## src/rtl/shift_sequencer.sv

```systemverilog
// rtl/shift_sequencer.sv - multi-pass shift sequencer driving an external 2-bit barrel shifter
// Optional out_zero result flag enabled by macro SHIFT_SEQUENCER_ZERO_FLAG_EN.
module shift_sequencer #(
    parameter int STEP_MAX = 3
) (
    input  logic       clk,
    input  logic       rst,
    input  logic       in_valid,
    output logic       in_ready,
    input  logic [7:0] in_data,
    input  logic [1:0] in_mode,
    input  logic [3:0] in_amt,
    output logic [7:0] sh_data_in,
    output logic [1:0] sh_mode,
    output logic [1:0] sh_size,
    input  logic [7:0] sh_data_out,
    output logic       out_valid,
    input  logic       out_ready,
    output logic [7:0] out_data,
`ifdef SHIFT_SEQUENCER_ZERO_FLAG_EN
    output logic       out_zero,
`endif
    output logic       busy
);

    typedef enum logic [1:0] {IDLE, RUN, DONE} state_t;

    localparam logic [3:0] STEP = 4'(STEP_MAX);

    state_t     state_q, state_d;
    logic [7:0] acc_q, acc_d;
    logic [1:0] mode_q, mode_d;
    logic [3:0] rem_q, rem_d;
    logic [7:0] sh_data_in_q, sh_data_in_d;
    logic [1:0] sh_mode_q, sh_mode_d;
    logic [1:0] sh_size_q, sh_size_d;
    logic [7:0] out_data_q, out_data_d;
    logic       out_valid_q, out_valid_d;
    logic       busy_q, busy_d;
    logic       in_ready_q, in_ready_d;
    logic       zero_q, zero_d;
    logic [3:0] rem_nxt;

    function automatic logic [1:0] step_of(input logic [3:0] r);
        if (r > STEP) return STEP[1:0];
        return r[1:0];
    endfunction

    always_comb begin
        state_d      = state_q;
        acc_d        = acc_q;
        mode_d       = mode_q;
        rem_d        = rem_q;
        sh_data_in_d = sh_data_in_q;
        sh_mode_d    = sh_mode_q;
        sh_size_d    = sh_size_q;
        out_data_d   = out_data_q;
        out_valid_d  = out_valid_q;
        busy_d       = busy_q;
        in_ready_d   = in_ready_q;
        zero_d       = zero_q;
        rem_nxt      = rem_q - {2'b00, sh_size_q};
        case (state_q)
            IDLE: begin
                if (in_valid) begin
                    acc_d      = in_data;
                    mode_d     = in_mode;
                    rem_d      = in_amt;
                    busy_d     = 1'b1;
                    in_ready_d = 1'b0;
                    if (in_amt != 4'd0) begin
                        state_d      = RUN;
                        sh_data_in_d = in_data;
                        sh_mode_d    = in_mode;
                        sh_size_d    = step_of(in_amt);
                    end else begin
                        state_d     = DONE;
                        out_valid_d = 1'b1;
                        out_data_d  = in_data;
                        zero_d      = (in_data == 8'h00);
                    end
                end
            end
            RUN: begin
                acc_d = sh_data_out;
                rem_d = rem_nxt;
                if (rem_nxt == 4'd0) begin
                    state_d     = DONE;
                    sh_size_d   = 2'd0;
                    out_valid_d = 1'b1;
                    out_data_d  = sh_data_out;
                    zero_d      = (sh_data_out == 8'h00);
                end else begin
                    // Next pass is presented from registers, never from sh_data_out directly
                    sh_data_in_d = sh_data_out;
                    sh_size_d    = step_of(rem_nxt);
                end
            end
            DONE: begin
                if (out_ready) begin
                    state_d     = IDLE;
                    out_valid_d = 1'b0;
                    busy_d      = 1'b0;
                    in_ready_d  = 1'b1;
                    zero_d      = 1'b0;
                end
            end
            default: state_d = IDLE;
        endcase
    end

    always_ff @(posedge clk or posedge rst) begin
        if (rst) begin
            state_q      <= IDLE;
            acc_q        <= 8'h00;
            mode_q       <= 2'd0;
            rem_q        <= 4'd0;
            sh_data_in_q <= 8'h00;
            sh_mode_q    <= 2'd0;
            sh_size_q    <= 2'd0;
            out_data_q   <= 8'h00;
            out_valid_q  <= 1'b0;
            busy_q       <= 1'b0;
            in_ready_q   <= 1'b1;
            zero_q       <= 1'b0;
        end else begin
            state_q      <= state_d;
            acc_q        <= acc_d;
            mode_q       <= mode_d;
            rem_q        <= rem_d;
            sh_data_in_q <= sh_data_in_d;
            sh_mode_q    <= sh_mode_d;
            sh_size_q    <= sh_size_d;
            out_data_q   <= out_data_d;
            out_valid_q  <= out_valid_d;
            busy_q       <= busy_d;
            in_ready_q   <= in_ready_d;
            zero_q       <= zero_d;
        end
    end

    assign in_ready   = in_ready_q;
    assign sh_data_in = sh_data_in_q;
    assign sh_mode    = sh_mode_q;
    assign sh_size    = sh_size_q;
    assign out_valid  = out_valid_q;
    assign out_data   = out_data_q;
    assign busy       = busy_q;
`ifdef SHIFT_SEQUENCER_ZERO_FLAG_EN
    assign out_zero   = zero_q;
`else
    logic unused_zero;
    assign unused_zero = zero_q;
`endif

endmodule

```

## config.mk

```make
export PLATFORM = ihp-sg13g2
export DESIGN_NAME = shift_sequencer
export DESIGN_NICKNAME = d
export VERILOG_FILES = /design/src/rtl/shift_sequencer.sv
export SDC_FILE = /design/constraint.sdc
export NUM_CORES = 1
export LEC_CHECK = 0
export ABC_AREA = 1
export BUFFER_PORTS_ARGS = -buffer_cell sg13g2_buf_2
export CORE_MARGIN = 18
export CORE_UTILIZATION = 25
export DETAILED_ROUTE_END_ITERATION = 10
export PLACE_DENSITY = 0.47
export REMOVE_ABC_BUFFERS = 1
export SYNTH_ARGS = -nofsm -noshare
export SYNTH_HDL_FRONTEND = slang
export SYNTH_SLANG_ARGS = --single-unit
```

## constraint.sdc

```tcl
create_clock -name clk -period 1.3 [get_ports clk]
set_input_delay 0.13 -clock clk [delete_from_list [all_inputs] [get_ports clk]]
set_output_delay 0.13 -clock clk [all_outputs]
set_load 0.01 [all_outputs]
```

-- Yosys cells after proc, flatten, opt, wreduce, memory -nomap -nowiden
Index checks and enable logic that the tools add are counted.
Widths: inputs -> output; s select.
- $add $sub $neg: 1
- multipliers: 0
- div/mod/pow operators: 0
- $lt $le $gt $ge: 2
- eq/ne operators: 8
- shift-type cells: 0
- muxes and demuxes: 40
- bitwise gates (word level): 0
- reduce and logical (&&, ||, !) cells: 14
- operators with widths (operator ; number):
    $mux 8 ; 6
    $pmux 8 s2 ; 2
    $mux 2 ; 11
    $mux 1 ; 14
    $ne 2x2->1 const B ; 6
    $reduce_and 3->1 ; 4
    $gt 4x2->1 const B ; 2
    $pmux 4 s2 ; 1
    $reduce_and 4->1 ; 2
    $pmux 2 s3 ; 1
    $reduce_and 5->1 ; 1
    $logic_not 4->1 ; 1
    $mux 4 ; 1
    $pmux 1 s2 ; 2
    $pmux 2 s2 ; 1
    $reduce_bool 2->1 ; 2
    $reduce_bool 4->1 ; 1
    $sub 4x2->4 ; 1
    $pmux 1 s3 ; 1
    $reduce_bool 3->1 ; 1
    $eq 2x1->1 const B ; 1
    $eq 2x2->1 const B ; 1
    $logic_not 2->1 ; 1
    $reduce_and 2->1 ; 1
- bits in registers: 29
- latch bits: 0
- RAM bits: 0
- bits in read-only memories: 0
- input port bits: 26
- output and inout bits: 23
- logic and storage cells: 74
- memories kept: 0

-- Logic depth before layout (Yosys ltp)
Gate-level depths: netlist (run 1).
- depth in word-level cells: 9
- gate-level depth with buffers: 10
- gate-level depth less buffers: 10

-- Worst setup path before layout (run 1)
No wires, ideal clock.
- path kind: flip-flop to flip-flop
- start: reg sh_size_q[1] (netlist: sh_size[1])
- end: reg out_data_q[0] (netlist: out_data[0])
- arrival time: 0.885 ns
- required time: 1.180 ns
- path slack: 0.295 ns
- cell stages (with the launch flop): 10
- path buffers: 0
- cell sequence: dfrbpq_1 > nor2_2 > inv_2 > nand2_2 > nor2_2 > nand4_1 > nand2_2 > nand2_2 > nand2_1 > nand2_1
- longest elaborated chain between the ends: 4
- RTL lines (item ; RTL line ; RTL):
    start, declared ; 36 ; logic [1:0] sh_size_q, sh_size_d;
    start signal, assigned ; 133 ; sh_size_q <= sh_size_d;
    $sub 4x2->4 ; 62 ; rem_nxt = rem_q - {2'b00, sh_size_q};
    $logic_not 4->1 ; 87 ; if (rem_nxt == 4'd0) begin
    $ne 2x2->1 (no source line) ; - ;
    $reduce_and 4->1 (no source line) ; - ;
    end signal, assigned ; 134 ; out_data_q <= out_data_d;
    end, declared ; 37 ; logic [7:0] out_data_q, out_data_d;
No other way between the ends.
A chain may end at the register's enable or synchronous reset.

-- Final worst setup path (run 1)
- start: reg sh_size_q[0] (netlist: sh_size[0])
- end: reg out_data_q[2] (netlist: out_data[2])
The elaborated chain is that of the path after synthesis.

==> results of run 1 <==
-- worst paths after layout --
| kind | endpoint | from | slack [ns] | cells after the start |
|---|---|---|---|---|
| setup / recovery | out_data[2] | sh_size[0] | 0.18 | 9 |
| hold / removal | sh_mode[0] | in_mode[0] | 0.11 | 2 |
| setup reg to reg | out_data[2] | sh_size[0] | 0.18 | 9 |
| hold reg to reg | out_data[3] | out_data[3] | 0.29 | 2 |
| max in group asynchronous | out_data[1] | rst | 0.78 | 3 |
| min in group asynchronous | out_data[6] | rst | 0.21 | 2 |
-- final cells by class --
cell class	instances	share of cell area (%)
flip-flops and latches	29	41.41
multi-input cells	124	34.80
repair buffers	63	16.08
clock buffers	9	3.808
inverters	19	3.437
clock inverters	3	0.4759
-- cells in the final DEF, fill, tap and decap left out, drive strengths merged --
cell    instances
nand2b          1
nand3          26
nor2           14
nand3b          2
nand2          46
nand4           5
dfrbpq         29
mux2           10
a21oi           3
xnor2           3
xor2            1
inv            22
o21ai          13
buf            72
-- cell usage after synthesis --
master	number	area share, %
o21ai_1	13	4.2
nor2_1	11	2.9
buf_8	1	0.84
inv_2	5	1.3
dfrbpq_1	29	51
xnor2_1	3	1.6
a21oi_2	1	0.52
nand2b_1	1	0.32
buf_1	1	0.26
mux2_1	10	6.5
inv_4	1	0.39
nand2_2	8	3.1
nor2_2	3	1.2
buf_2	2	0.65
buf_4	1	0.52
a21oi_1	2	0.65
nand4_1	5	1.9
xor2_1	1	0.52
inv_1	13	2.5
nand3_1	26	8.4
nand2_1	38	9.9
nand3b_1	2	0.91
-- where the power goes --
part	internal (W)	switching, W
clock network	0.000259	0.000218
logic	0.000721	0.000989
registers	0.00185	0.000173
total	0.00283	0.00138
-- logic make-up (layout without fill, tap and decap cells) --
kind of cell / Yosys count / count (layout) / share of synthesized area, %
flops: 29 / 29 / 50.88
xor+xnor: 4 / 4 / 2.079
mux: 10 / 10 / 6.498
compound gates: 16 / 16 / 5.393
buf+inv: 24 / 94 / 6.498
simple gates: 94 / 94 / 28.65
-- metal layers --
layer / part of all wire, % / track usage (%) / routed length [um] / vias to the layer above
Metal2: 51 / 10.27 / 3074 / 617
Metal3: 49 / 7.506 / 2948 / 10
Metal4: 0.56 / 0 / 34 / 0
Metal5: 0 / 0 / 0 / -
Metal1: - / - / - / 746
-- worst reg2reg max path: cells and delay by family (launching register included) --
kind                   cells  stage delay, ns
and+or+nand+nor            6            0.44
DFF                        1            0.22
AOI/OAI and AO/OA          1            0.09
buffers and inverters      2            0.25
-- registers in the layout (all words and copies together) (netlist names) --
signal and flops:
out_data 8, sh_data_in 8, rem_q 4, sh_mode 2, sh_size 2, state_q 2, busy 1, in_ready 1
out_valid 1
-- per-stage QoR --
stage                     utilization, %  instance area, um^2  power [W]  setup WS [ns]  hold WS (ns)
final                              31.98                 3431   0.004214         0.1846        0.1105
after global routing               31.98                 3431   0.004539        0.05074       0.08671
after CTS                          31.95                 3427   0.004268        0.07897       0.09683
after detailed placement           30.58                 3280   0.003768        0.09130        0.2786
after global placement             30.58                 3280   0.003786         0.1018        0.2766
after floorplan                        -                 2729   0.003092       0.009757        0.2426
-- timing repair --
action	in CTS	in global routing
gates resized for setup	0	1
hold endpoints to repair	0	0
endpoints found under the setup margin	0	10
==> run metrics, run 1 <==
Least-Margin Pin Slew 0.2400 ns; # diodes 0; WL per Instance 24.52 um; Die Wd around 140 um; Fin Setup TNS 0 ns; Highest Clock Rate approximately 900 MHz; crit-path cells inv_1 -> nor2_1 -> o21ai_1 -> nand2_2 -> nand4_1 -> nand2_2 -> buf_1 -> nand3_1 -> nand2_1; Hold Vio Cnt, Final 0; Die Ht 141.7 um; HPWL Detailed between 4000 and 5000 um; worst path required time 1.40 ns; register area roughly 1400 um^2; via count 1,373; die area 20,070 um^2; share of cells above drive strength 1 32.39%; Placed Cells roughly 240; initial DRC count 52; tap cells 0; yosys warns 1; Worst path max stage delay 0.22 ns; startpoint types flip-flop; CTS tree done; postcts setup bufs 0; Clock Tree Buf Depth 2; initial antenna violation count 0; area delta synth->final 22.87%; Unique masters post-synth 22; count of filler cells inserted in the layout 742; Worst path slowest cell dfrbpq_1; register area share after synthesis between 50% and 60%; final wirelength ~6100 um; Min Clock Period, post-route roughly 1.1 ns; H-tree depth 3; Skew-Pair Late Insertion Delay ~0.22 ns; Ports 49; Rows 27; RSZ-0062 raised after global routing no; Worst Skew between 0.005 and 0.006 ns; Total GRT Usage under 10%; GR Overflow Total 0; routed vias/inst around 5.6; crit-path max FO 8; relative slew slack 90.43%; synthesized instance count about 180; Root Driver buf_4; IO buf count 48; first-pass GRT wire length 9180 um; PD cells 1228 nW/um^2; Yosys reg bits 29; period utilization 85.80%; CP endpoint kind flip-flop; hold crit path type in2reg; outcome finished clean; maximum VDD drop between 0.01 and 0.015 V; Core ar. ~11,000 um^2; Max Cap Viol 0; non-filler cells, final ~250; Post-layout nets between 200 and 300; Top delay family on crit path simple AND/OR/NAND/NOR gates; Hold-fix buffers, CTS 0; Final Slew Violations 0; placer's final routability congestion estimate approximately 0.50; initial core utilization 26.03%; max-fanout violation count 0; TritonCTS Sinks 29; vias in the first global route approximately 1,500; TritonCTS buffer count 9; Post-DRT Antenna Nets 0; most repeated library cell on the critical path nand2_2; Worst EP arrival 1.22 ns; Clk pin slew, worst setup/hold paths ~0.040 ns; LEAKAGE 469.1 nW; Setup-failing EPs final 0; syn_area_per_cell 15.78 um^2; CP Class reg2reg; Remaining DRCs 0; largest net degree at the start of global routing 9; worst path bufs/invs 2; 1st-pass router iterations 4; post-synth design cell area 2792 um^2; area occupied by multi-input gates about 1200 um^2
Power figures use the tool's default switching activity.
==> run 2, diff against run 1 <==
Settings changed: ABC_AREA 1 to default, CORE_MARGIN 18 to 24.
==> run 2 against run 1 <==
Against the previous run:
- worst hold slack lost 0.035 ns
- critical endpoint is now out_data[5]
- clock power hardly changed
- clock-buffer cell count unchanged
- area after synthesis decreased by 4.7%
- core utilization up 0.19 points
- die area grew 14%
- sequential cell count stayed put
- power shrank 11%
- wire length decreased by 7.7%
- cell count is 21% lower
- synthesized cell count decreased by 26%
- critical path depth decreased by 4
==> run metrics, run 2 <==
final non-filler cell area ~3200 um^2; LEAKAGE around 440 nW; Hold Vio Cnt, Final 0; via count 1,145; Unique masters post-synth 27; Post-DRT Antenna Nets 0; placer's final routability congestion estimate 0.5151; TritonCTS Sinks 29; Ports just under 50; Post-layout nets between 200 and 250; post-synth design cell area 2660 um^2; Hold Crit Start out_ready; startpoint types flip-flop; Die Wd 151.2 um; 1st-pass router iterations 4; outcome finished clean; Highest Clock Rate ~900 MHz; TritonCTS buffer count 9; DP Area ~3100 um^2; CTS tree done; CP Class reg2reg; synthesized instance count ~130; routed vias/inst around 5.8; initial antenna violation count 0; HPWL Detailed 4547 um; Root Driver buf_4; vias in the first global route about 1,300; Fin Setup TNS 0 ns; area delta synth->final 22.10%; commonest non-fill, non-tap cells in the layout buf_2, dfrbpq_1, mux2_1, inv_1, buf_4; final wirelength approximately 5600 um; Rows 26; worst path required time around 1.4 ns; Synth Flop Type dfrbpq_1; postcts setup bufs 0; Final Slew Violations 0; syn_area_per_cell between 20 and 25 um^2; area occupied by multi-input gates 1118 um^2; Setup-failing EPs final 0; Synth area leaders dfrbpq_1, mux2_1, o21ai_1, a21oi_1, nor2_1; Least-Margin Pin Slew 0.2253 ns; most common cell after layout, fill and taps aside buf_2; crit-path max FO 8; Worst R2R Start state_q[0]; WL Metal4 11 um; hold crit path type in2reg; count of filler cells inserted in the layout a little under 700; largest net degree at the start of global routing 9; IO buf count 48; Core ar. 10,100 um^2; Clock Tree Buf Depth 2; Commonest cells post-synth dfrbpq_1, mux2_1, nor2_1, o21ai_1; Worst EP arrival approximately 1.2 ns; initial DRC count 31; critical path startpoint state_q[0]; Synth top area share 53.41%; H-tree depth 3; relative slew slack about nine tenths; yosys warns 1; Max Cap Viol 0; register area share after synthesis a little over half; DRT Metal2 WL around 2300 um; Die Ht about 150 um; total power roughly 0.0037 W; RSZ-0062 raised after global routing no; Clk pin slew, worst setup/hold paths about 0.040 ns; max-fanout violation count 0; share of cells above drive strength 1 32.65%; # diodes 0; initial core utilization between 20% and 30%; first-pass GRT wire length roughly 8300 um; GR Overflow Total 0; Hold-fix buffers, CTS 0; Highest Signal Layer Metal4; Metal3 wire length 3301 um; period utilization 85.56%; Worst Skew slightly below 0.005 ns; non-filler cells, final 196; maximum VDD drop around 0.008 V; Placed Cells about 180; tap cells 0; die area 22,850 um^2; post-synth top area cell dfrbpq_1; Yosys reg bits 29; Skew-Pair Late Insertion Delay 0.22 ns; CP endpoint kind flip-flop; count leader, synth dfrbpq_1; Min Clock Period, post-route ~1.1 ns; PD cells around 1200 nW/um^2; Remaining DRCs 0; register area ~1400 um^2; Total GRT Usage 3.486%; WL per Instance approximately 29 um; cts repair resizes 0
[run 2: cell count changes after synthesis, sizes merged, moves of 6 or more]
cell,previous run,this run
a21oi,3,9
nor2b,0,6
mux2,10,28
inv,19,8
nand2,46,2
nand3,26,0
[run 2: layout make-up]
type                            count  area share (%)
Clock buffer                        9           4.022
Inverter                            8           1.341
Timing Repair Buffer               58           15.98
Multi-Input combinational cell     89           34.41
Sequential cell                    29           43.74
Clock inverter                      3          0.5028
[run 2: routing by layer]
| metal | global-route usage (%) | vias to the layer above |
|---|---|---|
| Metal4 | 0 | 0 |
| Metal2 | 6.686 | 528 |
| Metal5 | 0 | - |
| Metal1 | - | 609 |
| Metal3 | 7.145 | 8 |
[run 2: power by group]
group          total [W]  switching, W  internal [W]
Clock           0.000481      0.000222      0.000259
Sequential       0.00195      0.000178       0.00177
Combinational    0.00132      0.000598      0.000724
[run 2: logic make-up after synthesis]
kind of cell	count (synthesis)	synth area share (%)
buffers and inverters	13	4.570
AO/OA/AOI/OAI	23	8.729
multiplexers	28	19.10
AND/OR/NAND/NOR	35	12.55
flip-flops	29	53.41
XOR/XNOR	3	1.637
[run 2: worst paths after layout]
kind	cells after the start	end	slack (ns)
setup / recovery	5	out_data[5]	0.19
min in group asynchronous	2	state_q[0]	0.23
max in group asynchronous	3	sh_mode[1]	0.77
hold / removal	2	state_q[1]	0.08
setup reg to reg	5	out_data[5]	0.19
hold reg to reg	2	out_valid	0.30
[run 2: per-stage QoR]
stage | hold slack, ns | utilization [%] | setup WS, ns
floorplan | 0.2116 | - | 0.06249
global placement | 0.2917 | 30.72 | 0.1656
detailed placement | 0.2916 | 30.72 | 0.1723
CTS | 0.06516 | 32.17 | 0.1710
global route | 0.06358 | 32.17 | 0.08209
finish | 0.07558 | 32.17 | 0.1878
[run 2: critical path: stages (launching register included)]
cell and delay, ns:
dfrbpq_1 0.25, buf_1 0.19, nor2_1 0.08, o21ai_1 0.13
buf_2 0.17, mux2_1 0.18
==> run 3, diff against run 2 <==
Settings changed: CORE_ASPECT_RATIO from default to 0.5.
==> run 3 against run 2 <==
Against the previous run:
- sequential share of layout area is 1.3 points lower
- fmax shrank 6.3%
- global-route usage is essentially flat
- setup slack lost 0.075 ns
- critical path depth unchanged
- final area rose by 3.0%
- worst hold slack better by 0.047 ns
- core utilization grew 1.6 points
- sequential cell count is the same
- wire length up 2.8%
- first-iteration DRC count grew to 2.8 times the previous value
- power is 8.0% higher
- critical path type unchanged
- critical endpoint is now sh_size[1]
- largest power group unchanged
==> run metrics, run 3 (synthesized netlist as in run 2, its figures left out) <==
CP Class reg2reg; internal power between 0.003 and 0.004 W; Post-layout nets roughly 220; vias in the first global route about 1,200; max-fanout violation count 0; die area 23,450 um^2; Logic pwr share around a third; register area 1421 um^2; Clk pin slew, worst setup/hold paths 0.03 ns; Fin Setup TNS 0 ns; period utilization roughly nine tenths; register share of total power between 40% and 50%; Min Clock Period, post-route 1.188 ns; largest net degree at the start of global routing 9; Max Cap Viol 0; dpl ws around 0.074 ns; clock group share of total power 19.1%; LEAKAGE 426.7 nW; initial DRC count 87; grt peak-use layer Metal2; Total GRT Usage under 10%; area occupied by multi-input gates about 1100 um^2; maximum VDD drop roughly 0.008 V; CTS tree done; worst path required time approximately 1.4 ns; TritonCTS Sinks 29; commonest non-fill, non-tap cells in the layout buf_2, dfrbpq_1, mux2_1, inv_1; Skew-Pair Late Insertion Delay about 0.17 ns; Root Driver buf_8; Worst EP arrival approximately 1.2 ns; Least-Margin Pin Slew 0.2755 ns; final worst slack 0.1124 ns; Hold Vio Cnt, Final 0; placer's final routability congestion estimate about 0.47; Core ar. between 9000 and 10,000 um^2; most common cell after layout, fill and taps aside buf_2; startpoint types flip-flop; WL per Instance 29.01 um; GR Util Metal4 0%; first-pass GRT wire length between 8000 and 9000 um; CP endpoint kind flip-flop; crit-path max FO 6; H-tree depth 3; 1st-pass router iterations 4; TritonCTS buffer count 9; Die Wd 193.9 um; switching share of total power 25.68%; Highest Clock Rate between 800 and 900 MHz; Metal3 Resource Use GR 5.252%; # diodes 0; Worst Skew 0.001909 ns; via count approximately 1,100; Ports 49; hold crit path type in2reg; Switch Pwr ~0.0010 W; relative slew slack between 80% and 90%; IO buf count 48; Hold-fix buffers, CTS 0; RSZ-0062 raised after global routing no; final wirelength 5744 um; Metal2 Use GR under 10%; initial core utilization approximately 27%; GR Overflow Total 0; routed vias/inst about 5.6; Post-DRT Antenna Nets 0; utilization after layout 33.81%; share of cells above drive strength 1 32.83%; Die Ht around 120 um; R2R Setup Slk between 0.1 and 0.15 ns; initial antenna violation count 0; tap cells 0; Clock Tree Buf Depth 2; Rows 18; outcome finished clean; PD cells roughly 1200 nW/um^2; count of filler cells inserted in the layout ~660; Remaining DRCs 0; Setup-failing EPs final 0; Final Slew Violations 0; HPWL Detailed 4703 um; area delta synth->final 25.78%
[run 3: cell count changes in the layout (fill, tap and decap cells not counted)]
cell	change
buf_1	+1
buf_2	+1
buf_4	-9
buf_8	+9
[run 3: layout make-up]
class                   instances  area share (%)
multi-input cells              89           33.41
clock buffers                   9           6.345
repair buffers                 60           16.00
inverters                       8           1.302
flip-flops and latches         29           42.46
clock inverters                 3          0.4881
[run 3: worst paths after layout]
check,to,cells past startpoint,startpoint
setup / recovery,sh_size[1],5,sh_size[0]
hold / removal,state_q[1],2,out_ready
setup reg to reg,sh_size[1],5,sh_size[0]
hold reg to reg,out_valid,2,out_valid
max in group asynchronous,busy,4,rst
min in group asynchronous,state_q[0],2,rst
[run 3: what timing repair did]
action / in CTS / in global routing
setup buffers: 0 / 2
endpoints found under the setup margin: 0 / 8
resized for setup: 0 / 1
[run 3: worst max-delay path: stages (launching register included)]
cell and delay (ns):
dfrbpq_1 0.23, nor2b_1 0.20, nand2_1 0.09, a221oi_1 0.27, a21oi_1 0.13, mux2_1 0.14
[run 3: power groups by stage]
| stage | Clock, W | Sequential, W | Combinational, W |
|---|---|---|---|
| final | 0.000773 | 0.00194 | 0.00134 |
| after global routing | 0.000832 | 0.00199 | 0.00148 |
| after CTS | 0.000793 | 0.00195 | 0.00136 |
| after detailed placement | 0 | 0.00196 | 0.00135 |
| after global placement | 0 | 0.00196 | 0.00135 |
| after floorplan | 0 | 0.00199 | 0.000786 |
[run 3: metal layers]
metal   vias up  wire length [um]  part of all wire [%]
Metal1      621                 -                     -
Metal2      476              3403                    59
Metal3       10              2291                    40
Metal4        0                49                  0.85
Metal5        -                 0                     0
[run 3: per-stage QoR]
stage          cell area [um^2]  instances  power, W  hold slack [ns]
4_1_cts                    3326        196  0.004101           0.1136
2_1_floorplan              2582        126  0.002777           0.2116
3_5_place_dp               3097        184  0.003308           0.2942
3_3_place_gp               3097        184  0.003304           0.2888
6_report                   3346        198  0.004051           0.1225
5_1_grt                    3346        198  0.004301           0.1372
